[config.mk]
export PLATFORM = ihp-sg13g2
export DESIGN_NAME = jk_bank_ctrl
export DESIGN_NICKNAME = d
export VERILOG_FILES = /design/src/rtl/jk_bank_ctrl.sv
export SDC_FILE = /design/constraint.sdc
export NUM_CORES = 1
export LEC_CHECK = 0
export BUFFER_PORTS_ARGS = -buffer_cell sg13g2_buf_2
export CORE_MARGIN = 20
export CORE_UTILIZATION = 45
export DETAILED_ROUTE_END_ITERATION = 8
export PLACE_DENSITY = 0.79
export SYNTH_ARGS = -nofsm -noshare
export SYNTH_HDL_FRONTEND = slang
export SYNTH_SLANG_ARGS = --single-unit
[constraint.sdc]
create_clock -name clk -period 1.4 [get_ports clk]
set_clock_uncertainty 0.1 [all_clocks]
set_input_delay 0.07 -clock clk [delete_from_list [all_inputs] [get_ports clk]]
set_output_delay 0.07 -clock clk [all_outputs]
set_load 0.01 [all_outputs]
[src/rtl/jk_bank_ctrl.sv]
// rtl/jk_bank_ctrl.sv - load/clear/count-up/count-down sequencer driving a bank of JK flops
// Optional saturating count (stop at all-ones / zero) enabled by defining JK_CTRL_SAT_EN.
module jk_bank_ctrl #(
  parameter int WIDTH  = 4,
  parameter int STEP_W = 8
) (
  input  logic              clk,
  input  logic              rst,
  input  logic              start,
  input  logic [1:0]        mode,
  input  logic [WIDTH-1:0]  load_val,
  input  logic [STEP_W-1:0] steps,
  input  logic [WIDTH-1:0]  q_fb,
  output logic [WIDTH-1:0]  j_out,
  output logic [WIDTH-1:0]  k_out,
  output logic              busy,
  output logic              done,
  output logic              sat
);

  localparam logic [1:0] ST_IDLE = 2'd0;
  localparam logic [1:0] ST_RUN  = 2'd1;
  localparam logic [1:0] ST_DONE = 2'd2;

  localparam logic [1:0] M_LOAD  = 2'b00;
  localparam logic [1:0] M_UP    = 2'b01;
  localparam logic [1:0] M_DOWN  = 2'b10;
  localparam logic [1:0] M_CLEAR = 2'b11;

  logic [1:0]        state;
  logic [1:0]        mode_r;
  logic [WIDTH-1:0]  val_r;
  logic [STEP_W-1:0] cnt_r;
  logic [WIDTH-1:0]  t_up;
  logic [WIDTH-1:0]  t_dn;
  logic [WIDTH-1:0]  low_mask;
  logic              sat_hit;

  // Toggle enables of a synchronous binary counter: bit i flips when all lower bits
  // are 1 (up) or all lower bits are 0 (down).
  always_comb begin
    t_up     = '0;
    t_dn     = '0;
    low_mask = '0;
    t_up[0]  = 1'b1;
    t_dn[0]  = 1'b1;
    for (int i = 1; i < WIDTH; i++) begin
      low_mask = (WIDTH'(1) << i) - WIDTH'(1);
      t_up[i]  = &(q_fb | ~low_mask);
      t_dn[i]  = ~|(q_fb & low_mask);
    end
  end

`ifdef JK_CTRL_SAT_EN
  assign sat_hit = (state == ST_RUN) &&
                   (((mode_r == M_UP) && (&q_fb)) || ((mode_r == M_DOWN) && (~|q_fb)));
`else
  assign sat_hit = 1'b0;
`endif

  always_comb begin
    j_out = '0;
    k_out = '0;
    if ((state == ST_RUN) && !sat_hit) begin
      case (mode_r)
        M_LOAD: begin
          j_out = val_r;
          k_out = ~val_r;
        end
        M_UP: begin
          j_out = t_up;
          k_out = t_up;
        end
        M_DOWN: begin
          j_out = t_dn;
          k_out = t_dn;
        end
        default: begin
          j_out = '0;
          k_out = '1;
        end
      endcase
    end
  end

  assign busy = (state == ST_RUN);
  assign done = (state == ST_DONE);

  always_ff @(posedge clk) begin
    if (rst) begin
      state  <= ST_IDLE;
      mode_r <= M_LOAD;
      val_r  <= '0;
      cnt_r  <= '0;
    end else begin
      case (state)
        ST_IDLE: begin
          if (start) begin
            mode_r <= mode;
            val_r  <= load_val;
            if ((mode == M_UP) || (mode == M_DOWN)) begin
              cnt_r <= steps;
              state <= (steps == '0) ? ST_DONE : ST_RUN;
            end else begin
              cnt_r <= STEP_W'(1);
              state <= ST_RUN;
            end
          end
        end
        ST_RUN: begin
          cnt_r <= cnt_r - STEP_W'(1);
          if (sat_hit || (cnt_r == STEP_W'(1))) begin
            state <= ST_DONE;
          end
        end
        ST_DONE: state <= ST_IDLE;
        default: state <= ST_IDLE;
      endcase
    end
  end

`ifdef JK_CTRL_SAT_EN
  logic sat_r;

  // Sticky until the next accepted command.
  always_ff @(posedge clk) begin
    if (rst) begin
      sat_r <= 1'b0;
    end else if ((state == ST_IDLE) && start) begin
      sat_r <= 1'b0;
    end else if (sat_hit) begin
      sat_r <= 1'b1;
    end
  end

  assign sat = sat_r;
`else
  assign sat = 1'b0;
`endif

endmodule
==> results.tsv, run 1 <==
stage	metric	value	unit
power	leakage	118.1	nW
global_routing	residual overflow from global routing	0	
global_routing	first-pass GRT wire length	7444	um
job	Max-Cap Viols	0	
detailed_routing	via count	1242	
timing	Hold Worst Slack	0.03949	ns
global_routing	total track usage	6.002	%
timing	final setup fails	0	
power	Max VDD drop	4788	uV
timing	worst slew pin tran	0.3481	ns
critical_path	CP endpoint kind	flop	
synth	register bit total from synthesis	16	
detailed_routing	wire length per cell	21.69	um
placement	IO buf count	29	
critical_path	CP required	1.37	ns
clock_tree	clock latency on the worst-skew pair	0.19	ns
final_layout	layout overhead on the synthesized area	28.16	%
synth	Cell Area, Synth	2023	um^2
detailed_routing	WL final	4555	um
synth	YS warnings	1	
clock_tree	CTS clk-pin slew, worst paths	0.05	ns
timing	Period minus WS final	1.274	ns
detailed_routing	DR DRC count	0	
floorplan	row count	17	
synth	Main synth FF type	dfrbpq_1	
global_routing	number of global-route vias before repair	1214	
critical_path	Worst Setup Start Kind	input port	
synth	cells after synthesis	151	
timing	max-slew violations	0	
detailed_routing	initial DRC count	91	
timing	Hold Fails Final Rpt	0	
clock_tree	CTS tree	built	
clock_tree	Sinks on Clock Net	16	
floorplan	Tapcell Cnt	0	
timing	number of max-fanout violations in the final report	0	
clock_tree	CTS root buf	buf_2	
power	pwr dens	443.9	nW/um^2
floorplan	DIE WIDTH	107.1	um
synth	sequential area share after synthesis	38.75	%
clock_tree	Clock Tree Buf Depth	2	
critical_path	internal reg-to-reg setup slack	0.18	ns
floorplan	Die ar.	11460	um^2
floorplan	IO Pins	32	
final_layout	fin nets	233	
clock_tree	H-tree levels	2	
synth	syn_area_per_cell	13.40	um^2
floorplan	die outline height	107.1	um
worst_hold_path	min-delay worst type	input port to flop	
final_layout	antenna diode count	0	
critical_path	Max Fanout on Critical Path	8	
detailed_routing	DR pass1 iterations	4	
critical_path	crit path kind	input port to flop	
timing	f_max	785.1	MHz
placement	HPWL Detailed	3682	um
detailed_routing	vias per cell	5.914	
timing	max_slew headroom	86.12	%
detailed_routing	antenna-violating nets left	0	
final_layout	commonest non-fill, non-tap cell in the layout	buf_2	
global_routing	largest net degree at the start of global routing	9	
floorplan	core area	4287	um^2
final_layout	layout cell share with drive strength beyond 1	18.57	%
floorplan	Starting Density	47.19	%
synth	Cell variety after synth	30	
timing	period utilisation layout	90.98	%
clock_tree	CTS buffer count	5	
final_layout	commonest non-fill, non-tap cells in the layout	36 x buf_2, 20 x a21oi_1, 19 x nand2_1, 16 x dfrbpq_1, 16 x tiehi	
timing	setup repair after global routing missed its margin	no	
run_status	outcome	finished, final reports clean	
critical_path	data arrival time of the worst path	1.25	ns
global_routing	initial antenna violation count	0	
timing	post-route setup TNS	0	ns
placement	Final GP Congestion	0.5245	
[power by group]
group | switching, W | internal [W] | total, W
Clock | 0.000104 | 0.0000707 | 0.000175
Sequential | 0.0000313 | 0.000676 | 0.000707
Combinational | 0.000142 | 0.000127 | 0.000269
Total | 0.000278 | 0.000873 | 0.00115
[Yosys cell counts (3+ instances only)]
| master | n | area share, % |
|---|---|---|
| nor2_1 | 14 | 5.0 |
| or2_1 | 4 | 1.8 |
| a21oi_1 | 20 | 9.0 |
| dfrbpq_1 | 16 | 39 |
| buf_1 | 5 | 1.8 |
| nor4_1 | 5 | 2.7 |
| and3_1 | 3 | 1.9 |
| o21ai_1 | 4 | 1.8 |
| nand2_1 | 19 | 6.8 |
| inv_1 | 8 | 2.2 |
| a221oi_1 | 5 | 3.6 |
| nor3_1 | 13 | 5.8 |
| nand2b_1 | 9 | 4.0 |
| a21o_1 | 4 | 2.5 |
[what timing repair did]
action	CTS	global route
setup endpoints to repair	0	3
gates resized for setup	0	2
endpoints found under the hold margin	9	0
setup buffers	0	0
hold buffers	8	0
[kinds of logic (layout without fill, tap and decap cells)]
group | after synthesis | after routing | synth area share [%]
AND/OR/NAND/NOR | 81 | 81 | 36.32
AO/OA/AOI/OAI | 35 | 35 | 17.93
flip-flops | 16 | 16 | 38.75
buffers and inverters | 15 | 59 | 4.843
other | 2 | 17 | 0.7175
XOR/XNOR | 2 | 2 | 1.435
[layer usage]
metal,up-vias,track usage [%],routed length [um]
Metal1,643,-,-
Metal2,534,16.85,2475
Metal3,63,8.099,1752
Metal4,2,0.2626,309
Metal5,-,0,18
[layout make-up]
type	instances	area, um^2
clock buffers	5	45.36
tie cells	17	123.4
multi-input cells	118	1134
flip-flops and latches	16	783.8
repair buffers	46	462.7
fillers	245	1695
inverters	8	43.55
[stage by stage]
stage	area (um^2)	worst slack [ns]	utilization, %	std cells	total power, W
floorplan	2132	0.3805	-	166	0.0008792
global placement	2408	0.2282	56.16	197	0.0009557
detailed placement	2408	0.1315	56.16	197	0.0009682
CTS	2584	0.09228	60.26	210	0.001152
global route	2593	0.04229	60.47	210	0.001213
finish	2593	0.1263	60.47	210	0.001151
[state kept, by name, indices dropped and copies added (netlist names)]
name / flops
cnt_r: 8
mode_r: 2
state: 2
val_r: 4
[path summary, 6_finish.rpt]
| check | cells after the start | startpoint | endpoint |
|---|---|---|---|
| worst max-delay path | 6 | mode[0] | state[1]$_SDFFE_PP0P_ |
| worst max register to register | 6 | state[1]$_SDFFE_PP0P_ | cnt_r[3]$_SDFFE_PP0P_ |
| worst min register to register | 1 | cnt_r[7]$_SDFFE_PP0P_ | cnt_r[7]$_SDFFE_PP0P_ |
| worst min-delay path | 3 | steps[1] | cnt_r[1]$_SDFFE_PP0P_ |
[worst max-delay path: stages]
cell and delay, ns:
dlygate4sd3_1 0.35, buf_2 0.09, xor2_1 0.31, nand4_1 0.23, nand2b_1 0.08, and3_1 0.12
Power figures use the tool's default switching activity.
==> run 2: changes to the inputs <==
--- a/config.mk
+++ b/config.mk
@@ -10,6 +10,7 @@
 export CORE_UTILIZATION = 45
 export DETAILED_ROUTE_END_ITERATION = 8
 export PLACE_DENSITY = 0.79
+export SKIP_CTS_REPAIR_TIMING = 1
 export SYNTH_ARGS = -nofsm -noshare
 export SYNTH_HDL_FRONTEND = slang
 export SYNTH_SLANG_ARGS = --single-unit
==> constraint.sdc (replaced) <==
create_clock -name clk -period 1.3 [get_ports clk]
set_clock_uncertainty 0.1 [all_clocks]
set_input_delay 0.065 -clock clk [delete_from_list [all_inputs] [get_ports clk]]
set_output_delay 0.065 -clock clk [all_outputs]
set_load 0.01 [all_outputs]
==> run 2 against run 1 <==
Against the previous run:
- critical path depth fell by 1
- hold slack lost 0.010 ns
- die area is the same
- clock power is 5% higher
- largest power group unchanged
==> results.tsv, run 2 (synthesis gave the netlist of run 1 again) <==
stage	metric	value	unit	change
run_status	outcome	finished, final reports clean		
clock_tree	CTS root buf	buf_2		
global_routing	total track usage	5.786	%	-0.22 points
timing	Period minus WS final	1.159	ns	
critical_path	crit path kind	flop to primary output		
power	Max VDD drop	4102	uV	-14%
critical_path	cell family with most CP delay	simple AND/OR/NAND/NOR gates		
floorplan	die outline height	107.1	um	unchanged
floorplan	DIE WIDTH	107.1	um	unchanged
timing	Hold Worst Slack	0.02922	ns	-0.01028 ns
final_layout	largest registers	cnt_r: 8 flops, val_r: 4 flops		
critical_path	CP endpoint kind	primary output		
final_layout	final instance area	2618	um^2	+0.98%
critical_path	data arrival time of the worst path	0.99	ns	-0.26 ns
worst_hold_path	min-delay worst type	input port to flop		
placement	placed cell area	2429	um^2	+0.90%
floorplan	row count	17		unchanged
clock_tree	H-tree levels	2		unchanged
final_layout	commonest non-fill, non-tap cell in the layout	buf_2		
critical_path	cell repeated most along the worst path	nor2_1		
floorplan	core area	4287	um^2	unchanged
final_layout	layout cell share with drive strength beyond 1	19.25	%	+0.68 points
floorplan	Starting Density	47.19	%	unchanged
global_routing	residual overflow from global routing	0		unchanged
detailed_routing	DR DRC count	0		unchanged
timing	worst slew pin tran	0.3828	ns	+0.03472 ns
final_layout	max reg flops	8		unchanged
critical_path	CP required	1.13	ns	-0.24 ns
power	pwr dens	474.3	nW/um^2	+6.8%
timing	post-route setup TNS	0	ns	unchanged
detailed_routing	DR pass1 iterations	4		unchanged
floorplan	IO Pins	32		unchanged
clock_tree	CTS tree	built		
critical_path	Buf+Inv Stages, Crit Path	2		unchanged
final_layout	fin nets	236		+1.3%
critical_path	slowest stage delay, CP	0.22	ns	-0.13 ns
detailed_routing	WL final	4606	um	+1.1%
global_routing	number of global-route vias before repair	1172		-3.5%
detailed_routing	initial DRC count	123		+35%
final_layout	final core utilization	61.07	%	+0.59 points
final_layout	most flop-heavy register	cnt_r		
timing	f_max	862.7	MHz	
final_layout	layout overhead on the synthesized area	29.42	%	
detailed_routing	via count	1257		+1.2%
global_routing	first-pass GRT wire length	7063	um	-5.1%
clock_tree	clock latency on the worst-skew pair	0.19	ns	about the same
critical_path	slowest stage cell, crit path	dfrbpq_1		
detailed_routing	wire length per cell	21.62	um	-0.30%
timing	max_slew headroom	84.73	%	-1.4 points
final_layout	antenna diode count	0		unchanged
timing	setup repair after global routing missed its margin	no		
timing	final setup fails	0		unchanged
clock_tree	CTS buffer count	5		unchanged
clock_tree	CTS clk-pin slew, worst paths	0.05	ns	about the same
timing	max-slew violations	0		unchanged
detailed_routing	antenna-violating nets left	0		unchanged
placement	Final GP Congestion	0.5279		+0.65%
critical_path	Worst Setup Start Kind	flop		
critical_path	worst path cell trace	buf_1 -> nor2_1 -> a221oi_1 -> nor2_1 -> buf_2		
clock_tree	Sinks on Clock Net	16		unchanged
global_routing	initial antenna violation count	0		unchanged
clock_tree	Clock Tree Buf Depth	2		unchanged
global_routing	largest net degree at the start of global routing	9		unchanged
floorplan	Tapcell Cnt	0		unchanged
placement	IO buf count	29		unchanged
final_layout	commonest non-fill, non-tap cells in the layout	36 x buf_2, 20 x a21oi_1, 19 x nand2_1, 16 x tiehi, 15 x dfrbpq_1		
power	leakage	112.2	nW	-5.0%
timing	number of max-fanout violations in the final report	0		unchanged
timing	Hold Fails Final Rpt	0		unchanged
critical_path	Max Fanout on Critical Path	6		-2
placement	HPWL Detailed	3700	um	+0.47%
detailed_routing	vias per cell	5.901		-0.22%
job	Max-Cap Viols	0		unchanged
timing	period utilisation layout	89.17	%	
floorplan	Die ar.	11460	um^2	unchanged
## run 2: final cells by class
| class | instances | area [um^2] |
|---|---|---|
| fill | 256 | 1669 |
| multi-input combinational | 118 | 1134 |
| sequential | 16 | 785.6 |
| timing repair buffer | 49 | 484.4 |
| tie | 17 | 123.4 |
| clock buffer | 5 | 45.36 |
| inverter | 8 | 45.36 |
## run 2: layer usage
layer	routed length [um]	share of wire (%)	track usage, %	up-vias
Metal1	-	-	-	650
Metal2	2536	55	15.84	566
Metal3	1826	40	8.197	41
Metal4	242	5.3	0.1313	0
Metal5	0	0	0	-
## run 2: tightest hold or removal path, cell delays in order
cell	delay [ns]
buf_2	0.06
nand2_1	0.03
a21o_1	0.10
a221oi_1	0.03
## run 2: through the flow
step                      instances  power (W)  setup slack (ns)
after floorplan                 166  0.0009468            0.2805
after global placement          200   0.001032            0.2401
after detailed placement        200   0.001046            0.1895
after CTS                       205   0.001227           0.02439
after global routing            213   0.001310           0.03212
final                           213   0.001242            0.1408
## run 2: path summary, 6_finish.rpt
check             depth (start not counted)                    from  slack [ns]               endpoint
setup / recovery                          5  mode_r[0]$_SDFFE_PP0P_        0.14               k_out[2]
hold / removal                            4                steps[7]        0.03  cnt_r[7]$_SDFFE_PP0P_
setup reg to reg                          4   cnt_r[1]$_SDFFE_PP0P_        0.20  cnt_r[7]$_SDFFE_PP0P_
hold reg to reg                           2   val_r[2]$_SDFFE_PP0P_        0.20  val_r[2]$_SDFFE_PP0P_
## run 2: report_power, final
part | internal, W | switching, W
sequential | 0.000729 | 0.0000334
clock | 0.0000759 | 0.000108
combinational | 0.000139 | 0.000156
total | 0.000944 | 0.000297
==> run 3: changes to the inputs <==
--- a/config.mk
+++ b/config.mk
@@ -5,11 +5,12 @@
 export SDC_FILE = /design/constraint.sdc
 export NUM_CORES = 1
 export LEC_CHECK = 0
+export ABC_AREA = 1
 export BUFFER_PORTS_ARGS = -buffer_cell sg13g2_buf_2
 export CORE_MARGIN = 20
 export CORE_UTILIZATION = 45
 export DETAILED_ROUTE_END_ITERATION = 8
-export PLACE_DENSITY = 0.79
+export PLACE_DENSITY = 0.8
 export SKIP_CTS_REPAIR_TIMING = 1
 export SYNTH_ARGS = -nofsm -noshare
 export SYNTH_HDL_FRONTEND = slang
==> run 3 against run 2 <==
Against the previous run:
- final area is 4.4% lower
- power is 1.2% higher
- routed wire length is 9.9% lower
- hold slack worse by 0.013 ns
- clock power hardly changed
- core utilization is 1.4 points higher
- global-route usage is 0.34 points lower
- synthesized cell count is 2.0% higher
- worst setup slack worse by 0.037 ns
- largest power group unchanged
==> results.tsv, run 3 <==
stage	metric	value	unit	change
synth	YS warnings	1		unchanged
synth	syn_area_per_cell	12.89	um^2	-3.8%
clock_tree	CTS clk-pin slew, worst paths	0.06	ns	about the same
power	pwr dens	502.1	nW/um^2	+5.9%
critical_path	slowest stage delay, CP	0.35	ns	+0.13 ns
synth	Cell variety after synth	29		-3.3%
timing	f_max	836.3	MHz	-3.1%
final_layout	largest registers	cnt_r: 8 flops, val_r: 4 flops		
synth	most instantiated library cell after synthesis	a21oi_1		
critical_path	r2r startpoint	state[0]$_SDFFE_PP0P_		
floorplan	Tapcell Cnt	0		unchanged
synth	register bit total from synthesis	16		unchanged
power	sequential fraction of design power	60.9	%	-0.5 points
critical_path	CP endpoint kind	flop		
final_layout	Fill cells	216		-16%
critical_path	worst setup path start	mode[0]		
critical_path	worst reg2reg path endpoint	cnt_r[4]$_SDFFE_PP0P_		
synth	sequential area share after synthesis	39.49	%	+0.74 points
timing	Hold Fails Final Rpt	0		unchanged
timing	final setup fails	0		unchanged
synth	share of the synthesized area in the top cell type	39.49	%	+0.74 points
critical_path	cell family with most CP delay	buffers and inverters		
global_routing	first-pass GRT wire length	6724	um	-4.8%
timing	setup repair after global routing missed its margin	no		
global_routing	largest net degree at the start of global routing	9		unchanged
detailed_routing	WL Metal2	2385	um	-6.0%
clock_tree	CTS buffer count	5		unchanged
placement	HPWL Detailed	3410	um	-7.8%
floorplan	IO Pins	32		unchanged
worst_hold_path	min-delay worst type	input port to flop		
critical_path	worst r2r path cells	6		+2
timing	worst slew pin tran	0.4377	ns	+0.05491 ns
timing	number of max-fanout violations in the final report	0		unchanged
timing	post-route setup TNS	0	ns	unchanged
floorplan	Starting Density	49.55	%	+2.4 points
job	Max-Cap Viols	0		unchanged
placement	IO buf count	29		unchanged
final_layout	layout overhead on the synthesized area	26.05	%	
final_layout	max reg flops	8		unchanged
final_layout	commonest non-fill, non-tap cells in the layout	35 x buf_2, 30 x a21oi_1, 19 x inv_1, 17 x nand2_1, 16 x tiehi		
global_routing	number of global-route vias before repair	1125		-4.0%
global_routing	total track usage	5.449	%	-0.34 points
critical_path	Worst Setup Start Kind	input port		
detailed_routing	antenna-violating nets left	0		unchanged
detailed_routing	DR pass1 iterations	4		unchanged
synth	post-synth top area cell	dfrbpq_1		
detailed_routing	wire length per cell	19.66	um	-9.1%
critical_path	slowest stage cell, crit path	dlygate4sd3_1		
critical_path	Buf+Inv Stages, Crit Path	2		unchanged
detailed_routing	DR WL Metal3	1627	um	-11%
power	Net Sw Frac	25.29	%	+1.3 points
floorplan	Die ar.	11320	um^2	-1.2%
clock_tree	CTS tree	built		
power	P_sw	0.0003177	W	+6.8%
synth	Cell Area, Synth	1985	um^2	-1.9%
final_layout	register area	787.5	um^2	+0.23%
timing	max_slew headroom	82.54	%	-2.2 points
run_status	outcome	finished, final reports clean		
detailed_routing	via count	1175		-6.5%
clock_tree	Sinks on Clock Net	16		unchanged
clock_tree	CTS root buf	buf_2		
final_layout	commonest non-fill, non-tap cell in the layout	buf_2		
clock_tree	clock latency on the worst-skew pair	0.18	ns	about the same
detailed_routing	WL final	4148	um	-9.9%
detailed_routing	initial DRC count	77		-37%
worst_hold_path	HP Start	steps[7]		
detailed_routing	Metal4 wire length	135	um	-44%
power	Internal	0.0009384	W	-0.62%
synth	xor/xnor share of the synthesized area	1.463	%	+0.028 points
synth	largest family of logic cells by synthesized area	simple AND/OR/NAND/NOR gates		
floorplan	core area	4006	um^2	-6.6%
power	Max VDD drop	2321	uV	-43%
critical_path	Max Fanout on Critical Path	8		+2
timing	max-slew violations	0		unchanged
placement	Final GP Congestion	0.4738		-10%
final_layout	final core utilization	62.45	%	+1.4 points
power	Clock Power Share	14.7	%	about the same
floorplan	row count	16		-1
worst_hold_path	Hold Path Sink	state[1]$_SDFFE_PP0P_		
global_routing	residual overflow from global routing	0		unchanged
synth	most frequent cells after synthesis	30 x a21oi_1, 19 x inv_1, 18 x nand2_1, 17 x nor2_1, 16 x dfrbpq_1		
synth	simple-gate area share of the yosys netlist	26.14	%	-10 points
clock_tree	H-tree levels	2		unchanged
final_layout	layout cell share with drive strength beyond 1	23.22	%	+4.0 points
final_layout	antenna diode count	0		unchanged
critical_path	internal reg-to-reg setup slack	0.13	ns	-0.07 ns
floorplan	die outline height	106.4	um	-0.59%
worst_hold_path	hold path cells	4		unchanged
power	Logic pwr share	24.4	%	+0.6 points
detailed_routing	vias per cell	5.569		-5.6%
critical_path	worst path cell trace	dlygate4sd3_1 -> buf_2 -> xor2_1 -> a21oi_1 -> nand2b_1 -> nand2_1 -> nand2_2 -> nor2_2		
timing	Hold Worst Slack	0.01628	ns	-0.01293 ns
synth	multiplexer share of the synthesized area	0	%	unchanged
global_routing	initial antenna violation count	0		unchanged
synth	cells after synthesis	154		+2.0%
synth	Main synth FF type	dfrbpq_1		
critical_path	data arrival time of the worst path	1.17	ns	+0.18 ns
final_layout	most flop-heavy register	cnt_r		
critical_path	CP required	1.27	ns	+0.14 ns
final_layout	fin nets	234		-0.85%
critical_path	crit path kind	input port to flop		
clock_tree	Clock Tree Buf Depth	2		unchanged
detailed_routing	DR DRC count	0		unchanged
timing	Period minus WS final	1.196	ns	+0.03663 ns
power	leakage	106.6	nW	-5.0%
synth	main area contributors after synthesis	dfrbpq_1 39%, a21oi_1 14%, nand2_1 6.6%		
synth	Compound-Gate Fraction of Synth Area	22.85	%	+4.9 points
floorplan	DIE WIDTH	106.4	um	-0.59%
timing	period utilisation layout	91.99	%	+2.8 points
final_layout	area of the multi-input gates	1012	um^2	-11%
-- run 3: worst max path at each step --
stage,endpoint,depth (start not counted)
2_1_floorplan,cnt_r[6]$_SDFFE_PP0P_,7
3_3_place_gp,cnt_r[4]$_SDFFE_PP0P_,6
3_5_place_dp,cnt_r[4]$_SDFFE_PP0P_,6
4_1_cts,j_out[3],7
5_1_grt,k_out[3],9
6_report,cnt_r[7]$_SDFFE_PP0P_,8
-- run 3: layout make-up --
type / count / share of cell area, %
Tie cell: 17 / 4.931
Timing Repair Buffer: 42 / 16.90
Sequential cell: 16 / 31.47
Inverter: 20 / 4.423
Clock buffer: 5 / 1.813
Multi-Input combinational cell: 111 / 40.46
-- run 3: worst reg2reg max path: cells and delay by family, from the launching register on --
family,cells,stage delay [ns]
flops,1,0.22
compound gates,3,0.57
simple gates,3,0.15
-- run 3: cells by family after synthesis --
kind of cell,after synthesis
flops,16
other cells,2
xor+xnor,2
buf+inv,25
simple gates,61
compound gates,48
-- run 3: per-stage QoR --
step / total power (W) / instances / worst slack, ns / area [um^2]
floorplan: 0.0009744 / 169 / 0.3344 / 2094
global placement: 0.001045 / 198 / 0.1961 / 2319
detailed placement: 0.001058 / 198 / 0.1406 / 2319
CTS: 0.001243 / 203 / 0.03719 / 2364
global route: 0.001331 / 211 / 0.01178 / 2502
finish: 0.001256 / 211 / 0.1042 / 2502
-- run 3: power groups by stage --
stage / combinational [W] / sequential (W) / clock [W]
after floorplan: 0.000210 / 0.000765 / 0
after global placement: 0.000275 / 0.000770 / 0
after detailed placement: 0.000286 / 0.000772 / 0
after CTS: 0.000288 / 0.000762 / 0.000193
after global routing: 0.000347 / 0.000767 / 0.000217
final: 0.000307 / 0.000765 / 0.000185
-- run 3: routing by layer --
| layer | GRT usage [%] | vias to the layer above | share of wire (%) |
|---|---|---|---|
| Metal5 | 0 | - | 0 |
| Metal4 | 0 | 0 | 3.3 |
| Metal3 | 7.539 | 33 | 39 |
| Metal2 | 15.28 | 524 | 57 |
| Metal1 | - | 618 | - |
